$ cat config.mk
export PLATFORM = ihp-sg13g2
export DESIGN_NAME = spi_slave_flat
export DESIGN_NICKNAME = d
export VERILOG_FILES = /design/src/rtl/spi_pkg.sv /design/src/rtl/spi_slave_if.sv /design/src/rtl/spi_edge_sync.sv /design/src/rtl/spi_slave.sv /design/src/flat_wrapper.sv
export SDC_FILE = /design/constraint.sdc
export NUM_CORES = 1
export LEC_CHECK = 0
export BUFFER_PORTS_ARGS = -buffer_cell sg13g2_buf_1
export CORE_MARGIN = 17
export CORE_UTILIZATION = 35
export DETAILED_ROUTE_END_ITERATION = 7
export RECOVER_POWER = 25
export SYNTH_ARGS = -nofsm -noshare
export SYNTH_HDL_FRONTEND = slang
export SYNTH_HIERARCHICAL = 1
export SYNTH_SLANG_ARGS = --single-unit
$ cat constraint.sdc
create_clock -name clk -period 2.6 [get_ports clk]
set_input_delay 0.39 -clock clk [delete_from_list [all_inputs] [get_ports clk]]
set_output_delay 0.39 -clock clk [all_outputs]
set_load 0.005 [all_outputs]
$ cat src/rtl/spi_pkg.sv
// Shared definitions for the SPI responder: mode and FSM state encodings,
// default frame width / synchronizer depth, and mode decode helpers.
package spi_pkg;

  localparam int DATA_W_DEF      = 8;
  localparam int SYNC_STAGES_DEF = 2;

  // {polarity, phase}
  typedef enum logic [1:0] {
    MODE0 = 2'd0,
    MODE1 = 2'd1,
    MODE2 = 2'd2,
    MODE3 = 2'd3
  } spi_mode_t;

  typedef enum logic [1:0] {
    IDLE  = 2'd0,
    LOAD  = 2'd1,
    SHIFT = 2'd2,
    DONE  = 2'd3
  } spi_state_t;

  // Idle level of spi_clk; leading edge is rising when this is 0.
  function automatic logic cpol(input spi_mode_t m);
    return m[1];
  endfunction

  // Sample on the trailing edge when set, on the leading edge otherwise.
  function automatic logic sample_on_trailing(input spi_mode_t m);
    return m[0];
  endfunction

endpackage

$ cat src/rtl/spi_slave_if.sv
// Pin and host-side bundle of the SPI responder. The slave modport is the
// responder's view; the master modport is the view of whatever drives it.
interface spi_slave_if
  import spi_pkg::*;
#(
  parameter int DATA_W = DATA_W_DEF
);

  localparam int CNT_W = $clog2(DATA_W) + 1;

  logic              polarity;
  logic              phase;
  logic              spi_clk;
  logic              cs;
  logic              mosi;
  logic              miso;
  logic [DATA_W-1:0] data_wr;
  logic              wr_load;
  logic              wr_ready;
  logic [DATA_W-1:0] data_rd;
  logic              rd_valid;
  logic              busy;
  logic [1:0]        state;
  logic [CNT_W-1:0]  count;

  modport slave (
    input  polarity, phase, spi_clk, cs, mosi, data_wr, wr_load,
    output miso, wr_ready, data_rd, rd_valid, busy, state, count
  );

  modport master (
    output polarity, phase, spi_clk, cs, mosi, data_wr, wr_load,
    input  miso, wr_ready, data_rd, rd_valid, busy, state, count
  );

endinterface

$ cat src/rtl/spi_edge_sync.sv
// Multi-flop synchronizer for an asynchronous pin plus a one-cycle
// rise/fall pulse detector on the synchronized level.
module spi_edge_sync
  import spi_pkg::*;
#(
  parameter int   STAGES  = SYNC_STAGES_DEF,
  parameter logic RST_VAL = 1'b0
) (
  input  logic clk,
  input  logic reset,
  input  logic d_i,
  output logic q_o,
  output logic rise_o,
  output logic fall_o
);

  logic [STAGES-1:0] sync_q;
  logic              prev_q;

  // Shift the pin through the synchronizer and keep the previous level.
  always_ff @(posedge clk or posedge reset) begin
    if (reset) begin
      sync_q <= {STAGES{RST_VAL}};
      prev_q <= RST_VAL;
    end else begin
      sync_q <= STAGES'({sync_q, d_i});
      prev_q <= sync_q[STAGES-1];
    end
  end

  assign q_o    = sync_q[STAGES-1];
  assign rise_o = q_o & ~prev_q;
  assign fall_o = ~q_o & prev_q;

endmodule

$ cat src/rtl/spi_slave.sv
// SPI responder: oversamples spi_clk/cs/mosi in the clk domain, supports
// all four CPOL/CPHA modes, assembles MSB-first frames into data_rd with a
// rd_valid pulse and, when SPI_SLAVE_MISO_EN is defined, shifts a
// preloaded byte out on miso. Without SPI_SLAVE_MISO_EN it is
// receive-only: miso is tied to 1 and wr_ready to 0.
module spi_slave
  import spi_pkg::*;
#(
  parameter int DATA_W      = DATA_W_DEF,
  parameter int SYNC_STAGES = SYNC_STAGES_DEF
) (
  input  logic       clk,
  input  logic       reset,
  spi_slave_if.slave bus
);

  localparam int               CNT_W    = $clog2(DATA_W) + 1;
  localparam logic [CNT_W-1:0] CNT_FULL = CNT_W'(DATA_W);

  logic sclk_s, sclk_rise, sclk_fall;
  logic cs_s, cs_rise, cs_fall;
  logic mosi_s;
  logic lead_p, trail_p, sample_p, shift_p;
  logic unused_ok;

  logic [SYNC_STAGES-1:0] mosi_q;

  spi_state_t        state_q;
  spi_mode_t         mode_q;
  logic [CNT_W-1:0]  count_q;
  logic [DATA_W-1:0] rx_q;
  logic [DATA_W-1:0] data_rd_q;
  logic              rd_valid_q;

  spi_edge_sync #(.STAGES(SYNC_STAGES), .RST_VAL(1'b0)) u_sclk_sync (
    .clk    (clk),
    .reset  (reset),
    .d_i    (bus.spi_clk),
    .q_o    (sclk_s),
    .rise_o (sclk_rise),
    .fall_o (sclk_fall)
  );

  spi_edge_sync #(.STAGES(SYNC_STAGES), .RST_VAL(1'b1)) u_cs_sync (
    .clk    (clk),
    .reset  (reset),
    .d_i    (bus.cs),
    .q_o    (cs_s),
    .rise_o (cs_rise),
    .fall_o (cs_fall)
  );

  // mosi only needs the level, sampled on the synchronized spi_clk edges.
  always_ff @(posedge clk or posedge reset) begin
    if (reset) begin
      mosi_q <= '0;
    end else begin
      mosi_q <= SYNC_STAGES'({mosi_q, bus.mosi});
    end
  end

  assign mosi_s = mosi_q[SYNC_STAGES-1];

  // Edge roles follow the mode latched at the start of the frame.
  assign lead_p   = cpol(mode_q) ? sclk_fall : sclk_rise;
  assign trail_p  = cpol(mode_q) ? sclk_rise : sclk_fall;
  assign sample_p = sample_on_trailing(mode_q) ? trail_p : lead_p;
  assign shift_p  = sample_on_trailing(mode_q) ? lead_p  : trail_p;

`ifdef SPI_SLAVE_MISO_EN
  logic [DATA_W-1:0] tx_q;
  logic              miso_q;
  logic [DATA_W-1:0] buf_q, buf_d;
  logic              full_q, full_d;
  logic [DATA_W-1:0] tx_load;

  // An empty buffer sends all-ones.
  assign tx_load = full_q ? buf_q : '1;

  // LOAD always empties the buffer; a write in that same cycle refills it.
  always_comb begin
    buf_d  = buf_q;
    full_d = full_q;
    if (state_q == LOAD) begin
      full_d = 1'b0;
    end
    if (bus.wr_load && (!full_q || state_q == LOAD)) begin
      buf_d  = bus.data_wr;
      full_d = 1'b1;
    end
  end

  // TX holding buffer register.
  always_ff @(posedge clk or posedge reset) begin
    if (reset) begin
      buf_q  <= '0;
      full_q <= 1'b0;
    end else begin
      buf_q  <= buf_d;
      full_q <= full_d;
    end
  end

  assign bus.miso     = miso_q;
  assign bus.wr_ready = ~full_q;
  assign unused_ok    = ^{sclk_s, cs_rise};
`else
  assign bus.miso     = 1'b1;
  assign bus.wr_ready = 1'b0;
  assign unused_ok    = ^{sclk_s, cs_rise, shift_p, bus.data_wr, bus.wr_load};
`endif

  // Frame FSM: IDLE -> LOAD -> SHIFT -> DONE, with cs-high abort from SHIFT.
  always_ff @(posedge clk or posedge reset) begin
    if (reset) begin
      state_q    <= IDLE;
      mode_q     <= MODE0;
      count_q    <= CNT_FULL;
      rx_q       <= '0;
      data_rd_q  <= '0;
      rd_valid_q <= 1'b0;
`ifdef SPI_SLAVE_MISO_EN
      tx_q       <= '1;
      miso_q     <= 1'b1;
`endif
    end else begin
      rd_valid_q <= 1'b0;
      case (state_q)
        IDLE: begin
          count_q <= CNT_FULL;
`ifdef SPI_SLAVE_MISO_EN
          miso_q  <= 1'b1;
`endif
          if (cs_fall) begin
            mode_q  <= spi_mode_t'({bus.polarity, bus.phase});
            state_q <= LOAD;
          end
        end
        LOAD: begin
          count_q <= CNT_FULL;
`ifdef SPI_SLAVE_MISO_EN
          // Phase 0: the MSB must be on the line before the first sample.
          if (!sample_on_trailing(mode_q)) begin
            miso_q <= tx_load[DATA_W-1];
            tx_q   <= {tx_load[DATA_W-2:0], 1'b1};
          end else begin
            tx_q   <= tx_load;
          end
`endif
          state_q <= SHIFT;
        end
        SHIFT: begin
          if (cs_s) begin
            state_q <= IDLE;
            count_q <= CNT_FULL;
`ifdef SPI_SLAVE_MISO_EN
            miso_q  <= 1'b1;
`endif
          end else begin
            if (sample_p) begin
              rx_q    <= {rx_q[DATA_W-2:0], mosi_s};
              count_q <= count_q - CNT_W'(1);
              if (count_q == CNT_W'(1)) begin
                state_q <= DONE;
              end
            end
`ifdef SPI_SLAVE_MISO_EN
            // In phase 0 the MSB went out in LOAD, so a shift edge seen
            // before any sample is the previous frame's tail and is skipped.
            if (shift_p && (sample_on_trailing(mode_q) || count_q != CNT_FULL)) begin
              miso_q <= tx_q[DATA_W-1];
              tx_q   <= {tx_q[DATA_W-2:0], 1'b1};
            end
`endif
          end
        end
        DONE: begin
          data_rd_q  <= rx_q;
          rd_valid_q <= 1'b1;
          if (cs_s) begin
            state_q <= IDLE;
`ifdef SPI_SLAVE_MISO_EN
            miso_q  <= 1'b1;
`endif
          end else begin
            state_q <= LOAD;
          end
        end
        default: state_q <= IDLE;
      endcase
    end
  end

  assign bus.data_rd  = data_rd_q;
  assign bus.rd_valid = rd_valid_q;
  assign bus.busy     = (state_q != IDLE);
  assign bus.state    = state_q;
  assign bus.count    = count_q;

endmodule

$ cat src/flat_wrapper.sv
// flat-port wrapper written by rule: the top's interface ports become plain ports
module spi_slave_flat import spi_pkg::*;
#(
  parameter int DATA_W      = DATA_W_DEF,
  parameter int SYNC_STAGES = SYNC_STAGES_DEF
)
  (clk, reset, bus_polarity, bus_phase, bus_spi_clk, bus_cs, bus_mosi, bus_data_wr, bus_wr_load, bus_miso, bus_wr_ready, bus_data_rd, bus_rd_valid, bus_busy, bus_state, bus_count);
  spi_slave_if #(.DATA_W(DATA_W)) bus_i ();
  input  logic clk;
  input  logic reset;
  input wire logic [$bits(bus_i.polarity)-1:0] bus_polarity;
  input wire logic [$bits(bus_i.phase)-1:0] bus_phase;
  input wire logic [$bits(bus_i.spi_clk)-1:0] bus_spi_clk;
  input wire logic [$bits(bus_i.cs)-1:0] bus_cs;
  input wire logic [$bits(bus_i.mosi)-1:0] bus_mosi;
  input wire logic [$bits(bus_i.data_wr)-1:0] bus_data_wr;
  input wire logic [$bits(bus_i.wr_load)-1:0] bus_wr_load;
  output wire logic [$bits(bus_i.miso)-1:0] bus_miso;
  output wire logic [$bits(bus_i.wr_ready)-1:0] bus_wr_ready;
  output wire logic [$bits(bus_i.data_rd)-1:0] bus_data_rd;
  output wire logic [$bits(bus_i.rd_valid)-1:0] bus_rd_valid;
  output wire logic [$bits(bus_i.busy)-1:0] bus_busy;
  output wire logic [$bits(bus_i.state)-1:0] bus_state;
  output wire logic [$bits(bus_i.count)-1:0] bus_count;
  assign bus_i.polarity = bus_polarity;
  assign bus_i.phase = bus_phase;
  assign bus_i.spi_clk = bus_spi_clk;
  assign bus_i.cs = bus_cs;
  assign bus_i.mosi = bus_mosi;
  assign bus_i.data_wr = bus_data_wr;
  assign bus_i.wr_load = bus_wr_load;
  assign bus_miso = bus_i.miso;
  assign bus_wr_ready = bus_i.wr_ready;
  assign bus_data_rd = bus_i.data_rd;
  assign bus_rd_valid = bus_i.rd_valid;
  assign bus_busy = bus_i.busy;
  assign bus_state = bus_i.state;
  assign bus_count = bus_i.count;
  spi_slave #(.DATA_W(DATA_W), .SYNC_STAGES(SYNC_STAGES)) u_core (.clk(clk), .reset(reset), .bus(bus_i));
endmodule
Yosys cells after proc, flatten, opt, wreduce, memory -nomap -nowiden. Index checks and enable logic that the tools add are counted.

Add/sub/neg operators: 1. Eq/ne operators: 7. Mux-type cells: 13. Bitwise logic cells: 6. Reductions and logical operators: 8.

Operators by type and width (count): 2-to-1 mux 2 bit (4); 2-to-1 mux 4 bit (2); case mux 2 bit (4 select lines) (1); case mux 4 bit (2 select lines) (1); inequality test 3 x 2 -> 1 bit (second input constant) (2); AND reduction 3 bit (2); 2-to-1 mux 1 bit (5); == test 2 bit (second input constant) (2); == test 4 x 1 -> 1 bit (second input constant) (1); AND reduction 2 bit (2); nonzero test 2 bit (2); subtractor 4 x 1 -> 4 bit (second input constant) (1); bitwise AND 1 bit (3); NOT 1 bit (3); == test 2 x 1 -> 1 bit (second input constant) (1); logical NOT 2 bit (1); inequality test 2 x 1 -> 1 bit (second input constant) (1); OR reduction 2 bit (1).

Register bits after elaboration: 33. Bits of input ports: 16. Output and inout bits: 18. Logic and storage cells: 46.

Logic depth before layout (Yosys ltp). Gate-level depths: netlist of run 1.

Depth after elaboration: 7. Mapped depth: 6. Mapped depth without buffers: 5.

By module. The synthesis of run 1 kept the hierarchy.

Modules (own cells, without submodules): spi_slave (times used 1, cells an instance 103, area an instance 2195.4 um^2, sequential area each 1322.7 um^2); spi_edge_sync (u_core.u_cs_sync) (times used 1, cells an instance 8, area an instance 188.7 um^2, sequential area each 147.0 um^2); spi_edge_sync (u_core.u_sclk_sync) (times used 1, cells an instance 6, area an instance 170.6 um^2, sequential area each 147.0 um^2).

Worst setup path after synthesis of run 1. OpenSTA, ideal clock, no wires.

Kind: reg2reg. From: register u_core.mode_q[1]. To: register u_core.rx_q[1]. Setup time: 0.122 ns. Arrival: 0.933 ns. Data required time: 2.478 ns. Path slack: 1.545 ns. Cell stages (with the launch flop): 6. Path buffers: 1. Clock period less this slack: 1.055 ns. Cell sequence: dfrbpq_1 > xnor2_1 > mux2_2 > nor2b_2 > buf_8 > mux2_1.

Cells in the longest elaborated chain, start to end: 3. Elaborated cells on any way between the ends: 4. Those cells by class: 3 x mux; 1 x reduce/logical.

RTL lines: start: declaration (RTL line spi_slave.sv:29) `spi_mode_t mode_q;`; start signal: assignment (RTL line spi_slave.sv:135) `mode_q <= spi_mode_t'({bus.polarity, bus.phase});`; 2-to-1 mux 1 bit, on equally long branches (RTL line spi_slave.sv:65, spi_slave.sv:66); 2-to-1 mux 1 bit * (RTL line spi_slave.sv:67) `assign sample_p = sample_on_trailing(mode_q) ? trail_p : lead_p;`; AND reduction 3 bit (no source line) *; end signal: assignment (RTL line spi_slave.sv:161) `rx_q <= {rx_q[DATA_W-2:0], mosi_s};`; end: declaration (RTL line spi_slave.sv:31) `logic [DATA_W-1:0] rx_q;`.

Mark *: on every way between the ends. The rest lies on a longest branch, timed or not. A chain may end at the register's enable or synchronous reset.

Final worst setup path of run 1.
From: register u_core.mode_q[1]. To: register u_core.rx_q[5].

The elaborated chain is that of the path after synthesis.

==> results.cfg, run 1 <==
[clock_tree]
clock_tree.root_cell = buf_4
holdBufCountCts = 0
clockBufferDepth = 2
htree_levels = 3
clk_pin_slew_ps = 40
cts_resized = 0
numCtsBuffers = 9
cts_tree = built
clock-sinks = 33
postCtsSetupRepairBufs = 0
clkLatencyLatePin_ps = 220

[setup_path]
worstPathArrival_ps = 1370
cp_num_buf_inv = 0
cp_num_cells = 4
r2r_start = u_core/mode_q[1]
worst_path_largest_cell_delay_ps = 250
ff2ff_path_depth = 4
crit_start = u_core/mode_q[1]
cpMaxStageDelayCell = xnor2_1
critical_path_class = reg2reg
crit_chain = xnor2_1 > mux2_2 > nor2b_2 > mux2_1
cp_top_family = multiplexers
worstReg2RegEnd = u_core/rx_q[5]
r2r_slack_ps = 1330
end_kind = register
crit_path_end = u_core/rx_q[5]
worstSetupStartpointType = register
cp_max_fo = 8
worst_ep_required_time_ps = 2700

[cells_and_area]
diodes = 0
num-nets-final = 166
finalInstanceArea_um2 = 2860
layout.cells.non_filler = 155
syn2layout_area_growth_pct = 12.6
final_layout_size_suffix_gt1_share_pct = 9.03

[drt]
vias = 903
drt-pass1-iter-count = 4
drc = 0
drtAntennaViolNets = 0
drt_iter0_drc = 85
wl_per_cell_um = 23.8
routed_wl_um = 3690
via_per_inst = 5.83

[global_route]
grt_pass1_vias = 939
overflow = 0
grt_first_pass_wirelength_um = 5790
antenna_found_initial = 0
grt_max_degree = 9
track_usage_pct = 3.83

[sta]
slew-limit-headroom_pct = 89.7
holdWs_ps = 195
setup_viol = 0
slew_viol_final = 0
drv_fanout = 0
finalHoldViolCount = 0
fin_tns_setup_ps = 0
fin_skew_ps = 3.70
clock.fmax_mhz = 790
tightest_slew_ps = 257
rsz0062_at_grt = no
fin_crit_sh_pct = 48.7
period_minus_slack_ps = 1270

[floorplanning]
core-area_um2 = 7030
dieArea_um2 = 14200
die_w_um = 119
die_y_um = 119
start_util_pct = 36.2
tap_cells = 0
ioPinCount = 34
rows = 22

[synth]
syn_inst = 116
synth_area_per_cell_um2 = 21.9
yosys_warnings = 6
synth_area_um2 = 2540
syn_nets = 132

[pwr]
power_leakage_uw = 0.272
p_per_area_nw_per_um2 = 421
vdd_ir_drop_max_v = 0.00355
p_clk_share_pct = 21.5
p_sw_uw = 225
combPwrFrac_pct = 12.2
switching_share_pct = 18.7
p_int_uw = 980
p_seq_share_pct = 66.3

[place]
placed_cells = 139
place_area_um2 = 2690
gp_congestion = 0.468
io_buffers = 22
hpwl_um = 2760

[min_path]
hold_class = reg2reg

[run_status]
status = complete, no violations

[flow_run]
cap_violations = 0
==> metal layers <==
layer   vias to the layer above  wire length (um)  global-route usage (%)
Metal2                      399              1930                    8.99
Metal5                        -                 0                       0
Metal3                        6              1730                    6.59
Metal4                        0                26                       0
Metal1                      498                 -                       -
==> worst min path at each step <==
stage	start	to	slack [ps]	cells after the start
after floorplan	u_core/mosi_q[0]	u_core/mosi_q[1]	180	0
after global placement	u_core/u_cs_sync/sync_q[0]	u_core/u_cs_sync/sync_q[1]	180	0
after detailed placement	u_core/mosi_q[0]	u_core/mosi_q[1]	180	0
after CTS	u_core/mosi_q[0]	u_core/mosi_q[1]	200	0
after global routing	u_core/u_sclk_sync/sync_q[0]	u_core/u_sclk_sync/sync_q[1]	200	0
final	u_core/mosi_q[0]	u_core/mosi_q[1]	190	0
==> per-stage QoR <==
| stage | power [uW] | setup slack (ps) | util, % |
|---|---|---|---|
| 3_3_place_gp | 950 | 1270 | 38.3 |
| 4_1_cts | 1220 | 1330 | 40.7 |
| 5_1_grt | 1260 | 1240 | 40.7 |
| 6_report | 1210 | 1330 | 40.7 |
| 3_5_place_dp | 957 | 1250 | 38.3 |
| 2_1_floorplan | 910 | 1540 | - |
==> sequential cells by signal, indices dropped and copies added, names as in the netlist <==
register                   cells
u_core/bus.rd_valid            1
u_core/u_sclk_sync/sync_q      2
u_core/bus.state               2
u_core/bus.count               4
u_core/u_sclk_sync/prev_q      1
u_core/rx_q                    8
u_core/u_cs_sync/sync_q        2
u_core/mosi_q                  2
u_core/u_cs_sync/prev_q        1
u_core/mode_q                  2
u_core/bus.data_rd             8
==> layout make-up <==
class / instances / area [um^2]
Clock buffer: 9 / 131
Multi-Input combinational cell: 66 / 806
Sequential cell: 33 / 1620
Timing Repair Buffer: 27 / 196
Clock inverter: 7 / 38.1
Tie cell: 2 / 14.5
Inverter: 11 / 59.9
Fill cell: 432 / 4160
==> power by group through the flow <==
stage          logic, uW  clock network, uW  registers, uW
2_1_floorplan        112                  0            798
3_3_place_gp         146                  0            804
3_5_place_dp         150                  0            808
4_1_cts              150                266            800
5_1_grt              166                288            805
6_report             147                259            800
==> cells in the final DEF, fill, tap and decap left out, types with 2 or more instances in the layout <==
cell type,instances
dfrbpq_1,33
buf_1,27
inv_1,18
mux2_1,18
buf_4,9
nor2_1,7
nand2_1,7
nand3_1,6
nand4_1,6
nand2b_1,4
mux2_2,3
a21oi_1,3
o21ai_1,2
nor2b_2,2
nor3_1,2
nor2b_1,2
Power figures use the tool's default switching activity.
==> run 2, diff against run 1 <==
--- a/config.mk
+++ b/config.mk
@@ -5,6 +5,7 @@
 export SDC_FILE = /design/constraint.sdc
 export NUM_CORES = 1
 export LEC_CHECK = 0
+export ABC_AREA = 1
 export BUFFER_PORTS_ARGS = -buffer_cell sg13g2_buf_1
 export CORE_MARGIN = 17
 export CORE_UTILIZATION = 35
==> constraint.sdc (replaced) <==
create_clock -name clk -period 1.3 [get_ports clk]
set_input_delay 0.195 -clock clk [delete_from_list [all_inputs] [get_ports clk]]
set_output_delay 0.195 -clock clk [all_outputs]
set_load 0.005 [all_outputs]
==> run 2 against run 1 <==
  * Global-route usage grew 0.28 points
  * Non-clock buffer count grew 3
  * Maximum frequency grew 13%
  * Sequential power grew 130%
  * Clock skew grew 0.96 ps
  * Area after synthesis shrank 1.7%
  * Count of clock-buffer cells in the layout is the same
  * Wire length grew 2.3%
  * Sequential share of layout area grew 0.14 points
  * Sequential cell count is the same
  * Core utilization grew 2.1 points
==> results.cfg, run 2 <==
[run_status]
status = complete, no violations

[drt]
drt_iter0_drc = 60
drt-pass1-iter-count = 4
vias = 1005
routed_wl_um = 3770
drtAntennaViolNets = 0
via_per_inst = 5.49
drc = 0
wl_per_cell_um = 20.6

[sta]
period_minus_slack_ps = 1120
setup_viol = 0
fin_skew_ps = 4.65
rsz0062_at_grt = no
setup_ws_ps = 184
clock.fmax_mhz = 896
slew-limit-headroom_pct = 89.5
fin_tns_setup_ps = 0
slew_viol_final = 0
tightest_slew_ps = 263
drv_fanout = 0
fin_crit_sh_pct = 85.9
finalHoldViolCount = 0

[floorplanning]
tap_cells = 0
die_w_um = 118
ioPinCount = 34
dieArea_um2 = 14000
rows = 21
start_util_pct = 37.5
core-area_um2 = 6670
die_y_um = 118

[clock_tree]
clkLatencyLatePin_ps = 220
holdBufCountCts = 0
clk_pin_slew_ps = 40
postCtsSetupRepairBufs = 0
cts_tree = built
clock-sinks = 33
clockBufferDepth = 2
clock_tree.root_cell = buf_4
numCtsBuffers = 9
cts_resized = 0
htree_levels = 3

[cells_and_area]
multi_input_area_um2 = 688
fillerInstances = 412
diodes = 0
layout.cells.non_filler = 183
num-nets-final = 194
register_area_um2 = 1620
syn2layout_area_growth_pct = 14.2
final_common_cell = dfrbpq_1
final_cell_mix = dfrbpq_1, buf_1, nand2_1
final_core_util_pct = 42.8
final_layout_size_suffix_gt1_share_pct = 12.0

[place]
io_buffers = 22
gp_congestion = 0.476
place_ws_ps = 187
hpwl_um = 2860
placed_cells = 167

[pwr]
power_leakage_uw = 0.250
p_per_area_nw_per_um2 = 1000
vdd_ir_drop_max_v = 0.00922
total_power_uw = 2870

[global_route]
grt_max_degree = 9
overflow = 0
grt_first_pass_wirelength_um = 6020
antenna_found_initial = 0
grt_pass1_vias = 1043
track_usage_pct = 4.11

[synth]
syn_inst = 142
yosys_warnings = 6
synth_area_um2 = 2500
synth_area_per_cell_um2 = 17.6
syn_nets = 158

[setup_path]
worstSetupStartpointType = register
worstPathArrival_ps = 1220
worst_ep_required_time_ps = 1410
end_kind = register
cp_max_fo = 6
critical_path_class = reg2reg

[flow_run]
cap_violations = 0

[min_path]
hold_class = in2reg
run 2: power by group:
part	total (uW)	internal, uW	switching (uW)
combinational	518	211	307
sequential	1840	1730	110
clock	512	269	243
total	2870	2210	661
run 2: worst paths after layout:
| path | start | endpoint | slack [ps] | depth (start not counted) |
|---|---|---|---|---|
| min in group asynchronous | reset | u_core/u_cs_sync/sync_q[0] | 240 | 2 |
| hold reg to reg | u_core/u_sclk_sync/sync_q[0] | u_core/u_sclk_sync/sync_q[1] | 200 | 0 |
| setup reg to reg | u_core/bus.state[1] | u_core/bus.count[0] | 180 | 8 |
| setup / recovery | u_core/bus.state[1] | u_core/bus.count[0] | 180 | 8 |
| hold / removal | bus_mosi | u_core/mosi_q[0] | 50 | 1 |
| max in group asynchronous | reset | u_core/bus.data_rd[5] | 700 | 3 |
run 2: worst max-delay path, cell delays in order (launching register included):
cell      delay, ps
dfrbpq_1        240
inv_4            40
nor2_2          100
inv_2            60
nor2_2          100
nand3_1         270
nand2_2         100
nand2_1          60
nand2_1          40
run 2: area by class of cell:
class                   count  area share, %
clock inverters             7           1.34
inverters                  23           4.96
multi-input cells          79           24.1
flip-flops and latches     33           56.6
clock buffers               9           4.58
tie cells                   2          0.509
repair buffers             30           7.88
run 2: stage by stage:
stage | cell area, um^2 | hold slack (ps)
finish | 2850 | 49.8
global route | 2850 | 32.9
CTS | 2850 | 46.5
detailed placement | 2690 | 189
global placement | 2690 | 186
floorplan | 2500 | 184
run 2: per-layer routing:
layer / vias up / GRT usage, % / wire length, um
Metal4: 2 / 0.472 / 113
Metal2: 439 / 10.3 / 2050
Metal3: 23 / 6.25 / 1590
Metal1: 541 / - / -
Metal5: - / 0 / 16
==> run 3, diff against run 2 <==
--- a/config.mk
+++ b/config.mk
@@ -7,11 +7,15 @@
 export LEC_CHECK = 0
 export ABC_AREA = 1
 export BUFFER_PORTS_ARGS = -buffer_cell sg13g2_buf_1
+export CELL_PAD_IN_SITES_DETAIL_PLACEMENT = 1
+export CELL_PAD_IN_SITES_GLOBAL_PLACEMENT = 1
 export CORE_MARGIN = 17
 export CORE_UTILIZATION = 35
 export DETAILED_ROUTE_END_ITERATION = 7
+export PLACE_DENSITY_LB_ADDON = 0.1
 export RECOVER_POWER = 25
 export SYNTH_ARGS = -nofsm -noshare
 export SYNTH_HDL_FRONTEND = slang
 export SYNTH_HIERARCHICAL = 1
 export SYNTH_SLANG_ARGS = --single-unit
+export TNS_END_PERCENT = 50
==> run 3 against run 2 <==
  * Clock skew increased by 0.56 ps
  * Sequential power barely moved
  * Clock power grew 1%
  * Non-clock buffer count is 2 higher
  * Global-route usage increased by 0.20 points
  * Critical endpoint unchanged
  * First-iteration DRC count shrank 57%
==> results.cfg, run 3 (synthesis gave the netlist of run 2 again) <==
[run_status]
status = complete, no violations

[setup_path]
ff2ff_path_depth = 8
worst_ep_required_time_ps = 1400
worstReg2RegEnd = u_core/bus.count[0]
crit_path_end = u_core/bus.count[0]
r2r_start = u_core/bus.state[1]
critical_path_class = reg2reg
crit_start = u_core/bus.state[1]
cp_max_fo = 6
end_kind = register
r2r_slack_ps = 120
worstSetupStartpointType = register
worstPathArrival_ps = 1280

[floorplanning]
core-area_um2 = 6670
rows = 21
dieArea_um2 = 14000
die_y_um = 118
die_w_um = 118
start_util_pct = 37.5
ioPinCount = 34
tap_cells = 0

[sta]
tightest_slew_ps = 281
setup_viol = 0
fin_skew_ps = 5.21
slew_viol_final = 0
setup_ws_ps = 124
period_minus_slack_ps = 1180
rsz0062_at_grt = no
slew-limit-headroom_pct = 88.8
drv_fanout = 0
fin_crit_sh_pct = 90.4
holdWs_ps = 52.3
finalHoldViolCount = 0
fin_tns_setup_ps = 0
clock.fmax_mhz = 850

[clock_tree]
clock_tree.root_cell = buf_4
numCtsBuffers = 9
cts_tree = built
clockBufferDepth = 2
cts_resized = 0
holdBufCountCts = 0
postCtsSetupRepairBufs = 0
clkLatencyLatePin_ps = 220
clock-sinks = 33
clk_pin_slew_ps = 40
htree_levels = 3

[min_path]
hold_start = bus_spi_clk
hold_depth = 1
hold_class = in2reg

[global_route]
track_usage_pct = 4.31
antenna_found_initial = 0
grt_first_pass_wirelength_um = 6380
overflow = 0
grt_max_degree = 9
grt_pass1_vias = 1060

[cells_and_area]
num-nets-final = 196
final_cell_mix = dfrbpq_1, buf_1, nand2_1
fillerInstances = 485
final_common_cell = dfrbpq_1
layout.cells.non_filler = 185
syn2layout_area_growth_pct = 15.3
diodes = 0
final_layout_size_suffix_gt1_share_pct = 12.4

[drt]
vias = 970
drt_iter0_drc = 26
wl_per_cell_um = 20.7
drtAntennaViolNets = 0
drt-pass1-iter-count = 4
drc = 0
wl_metal2_um = 2170
wl_metal4_um = 20
via_per_inst = 5.24
wl_metal3_um = 1630
routed_wl_um = 3830

[pwr]
vdd_ir_drop_max_v = 0.00546
power_leakage_uw = 0.228
p_per_area_nw_per_um2 = 994

[place]
io_buffers = 22
placed_cells = 169
hpwl_um = 2910
gp_congestion = 0.468
place_ws_ps = 126

[flow_run]
cap_violations = 0
[run 3: cell count changes in the layout (fill, tap and decap cells not counted), sizes merged]
cell  before  now
buf       39   41
[run 3: critical path: stages, from the launching register on]
cell and delay, ps:
dfrbpq_1 240, inv_4 40, nor2_2 110, inv_2 60
nor2_2 100, nand3_1 280, nand2_2 110, nand2_1 70
nand2_1 40
[run 3: area by class of cell]
type / count / area [um^2] / area share (%)
repair buffers: 32 / 250 / 8.70
inverters: 23 / 142 / 4.91
clock buffers: 9 / 131 / 4.54
clock inverters: 7 / 38.1 / 1.32
multi-input cells: 79 / 688 / 23.9
tie cells: 2 / 14.5 / 0.504
flip-flops and latches: 33 / 1620 / 56.1
[run 3: metal layers]
metal	vias up	GRT usage (%)	part of all wire (%)
Metal1	546	-	-
Metal2	420	11.2	57
Metal3	4	6.63	43
Metal4	0	0	0.52
Metal5	-	0	0
[run 3: worst min-delay path by stage]
stage	end	slack, ps
finish	u_core/u_sclk_sync/sync_q[0]	50
global route	u_core/u_sclk_sync/sync_q[0]	20
CTS	u_core/u_sclk_sync/sync_q[0]	40
detailed placement	u_core/mosi_q[1]	190
global placement	u_core/mosi_q[1]	190
floorplan	u_core/mosi_q[1]	180
[run 3: stage by stage]
stage / utilization (%) / cell area (um^2) / total power (uW)
finish: 43.2 / 2880 / 2860
global route: 43.2 / 2880 / 3050
CTS: 43.2 / 2880 / 2910
floorplan: - / 2500 / 2170
detailed placement: 40.7 / 2710 / 2380
global placement: 40.7 / 2710 / 2350
[run 3: where the power goes]
group	switching, uW	internal [uW]
combinational	299	211
sequential	107	1730
clock	250	269
total	656	2210
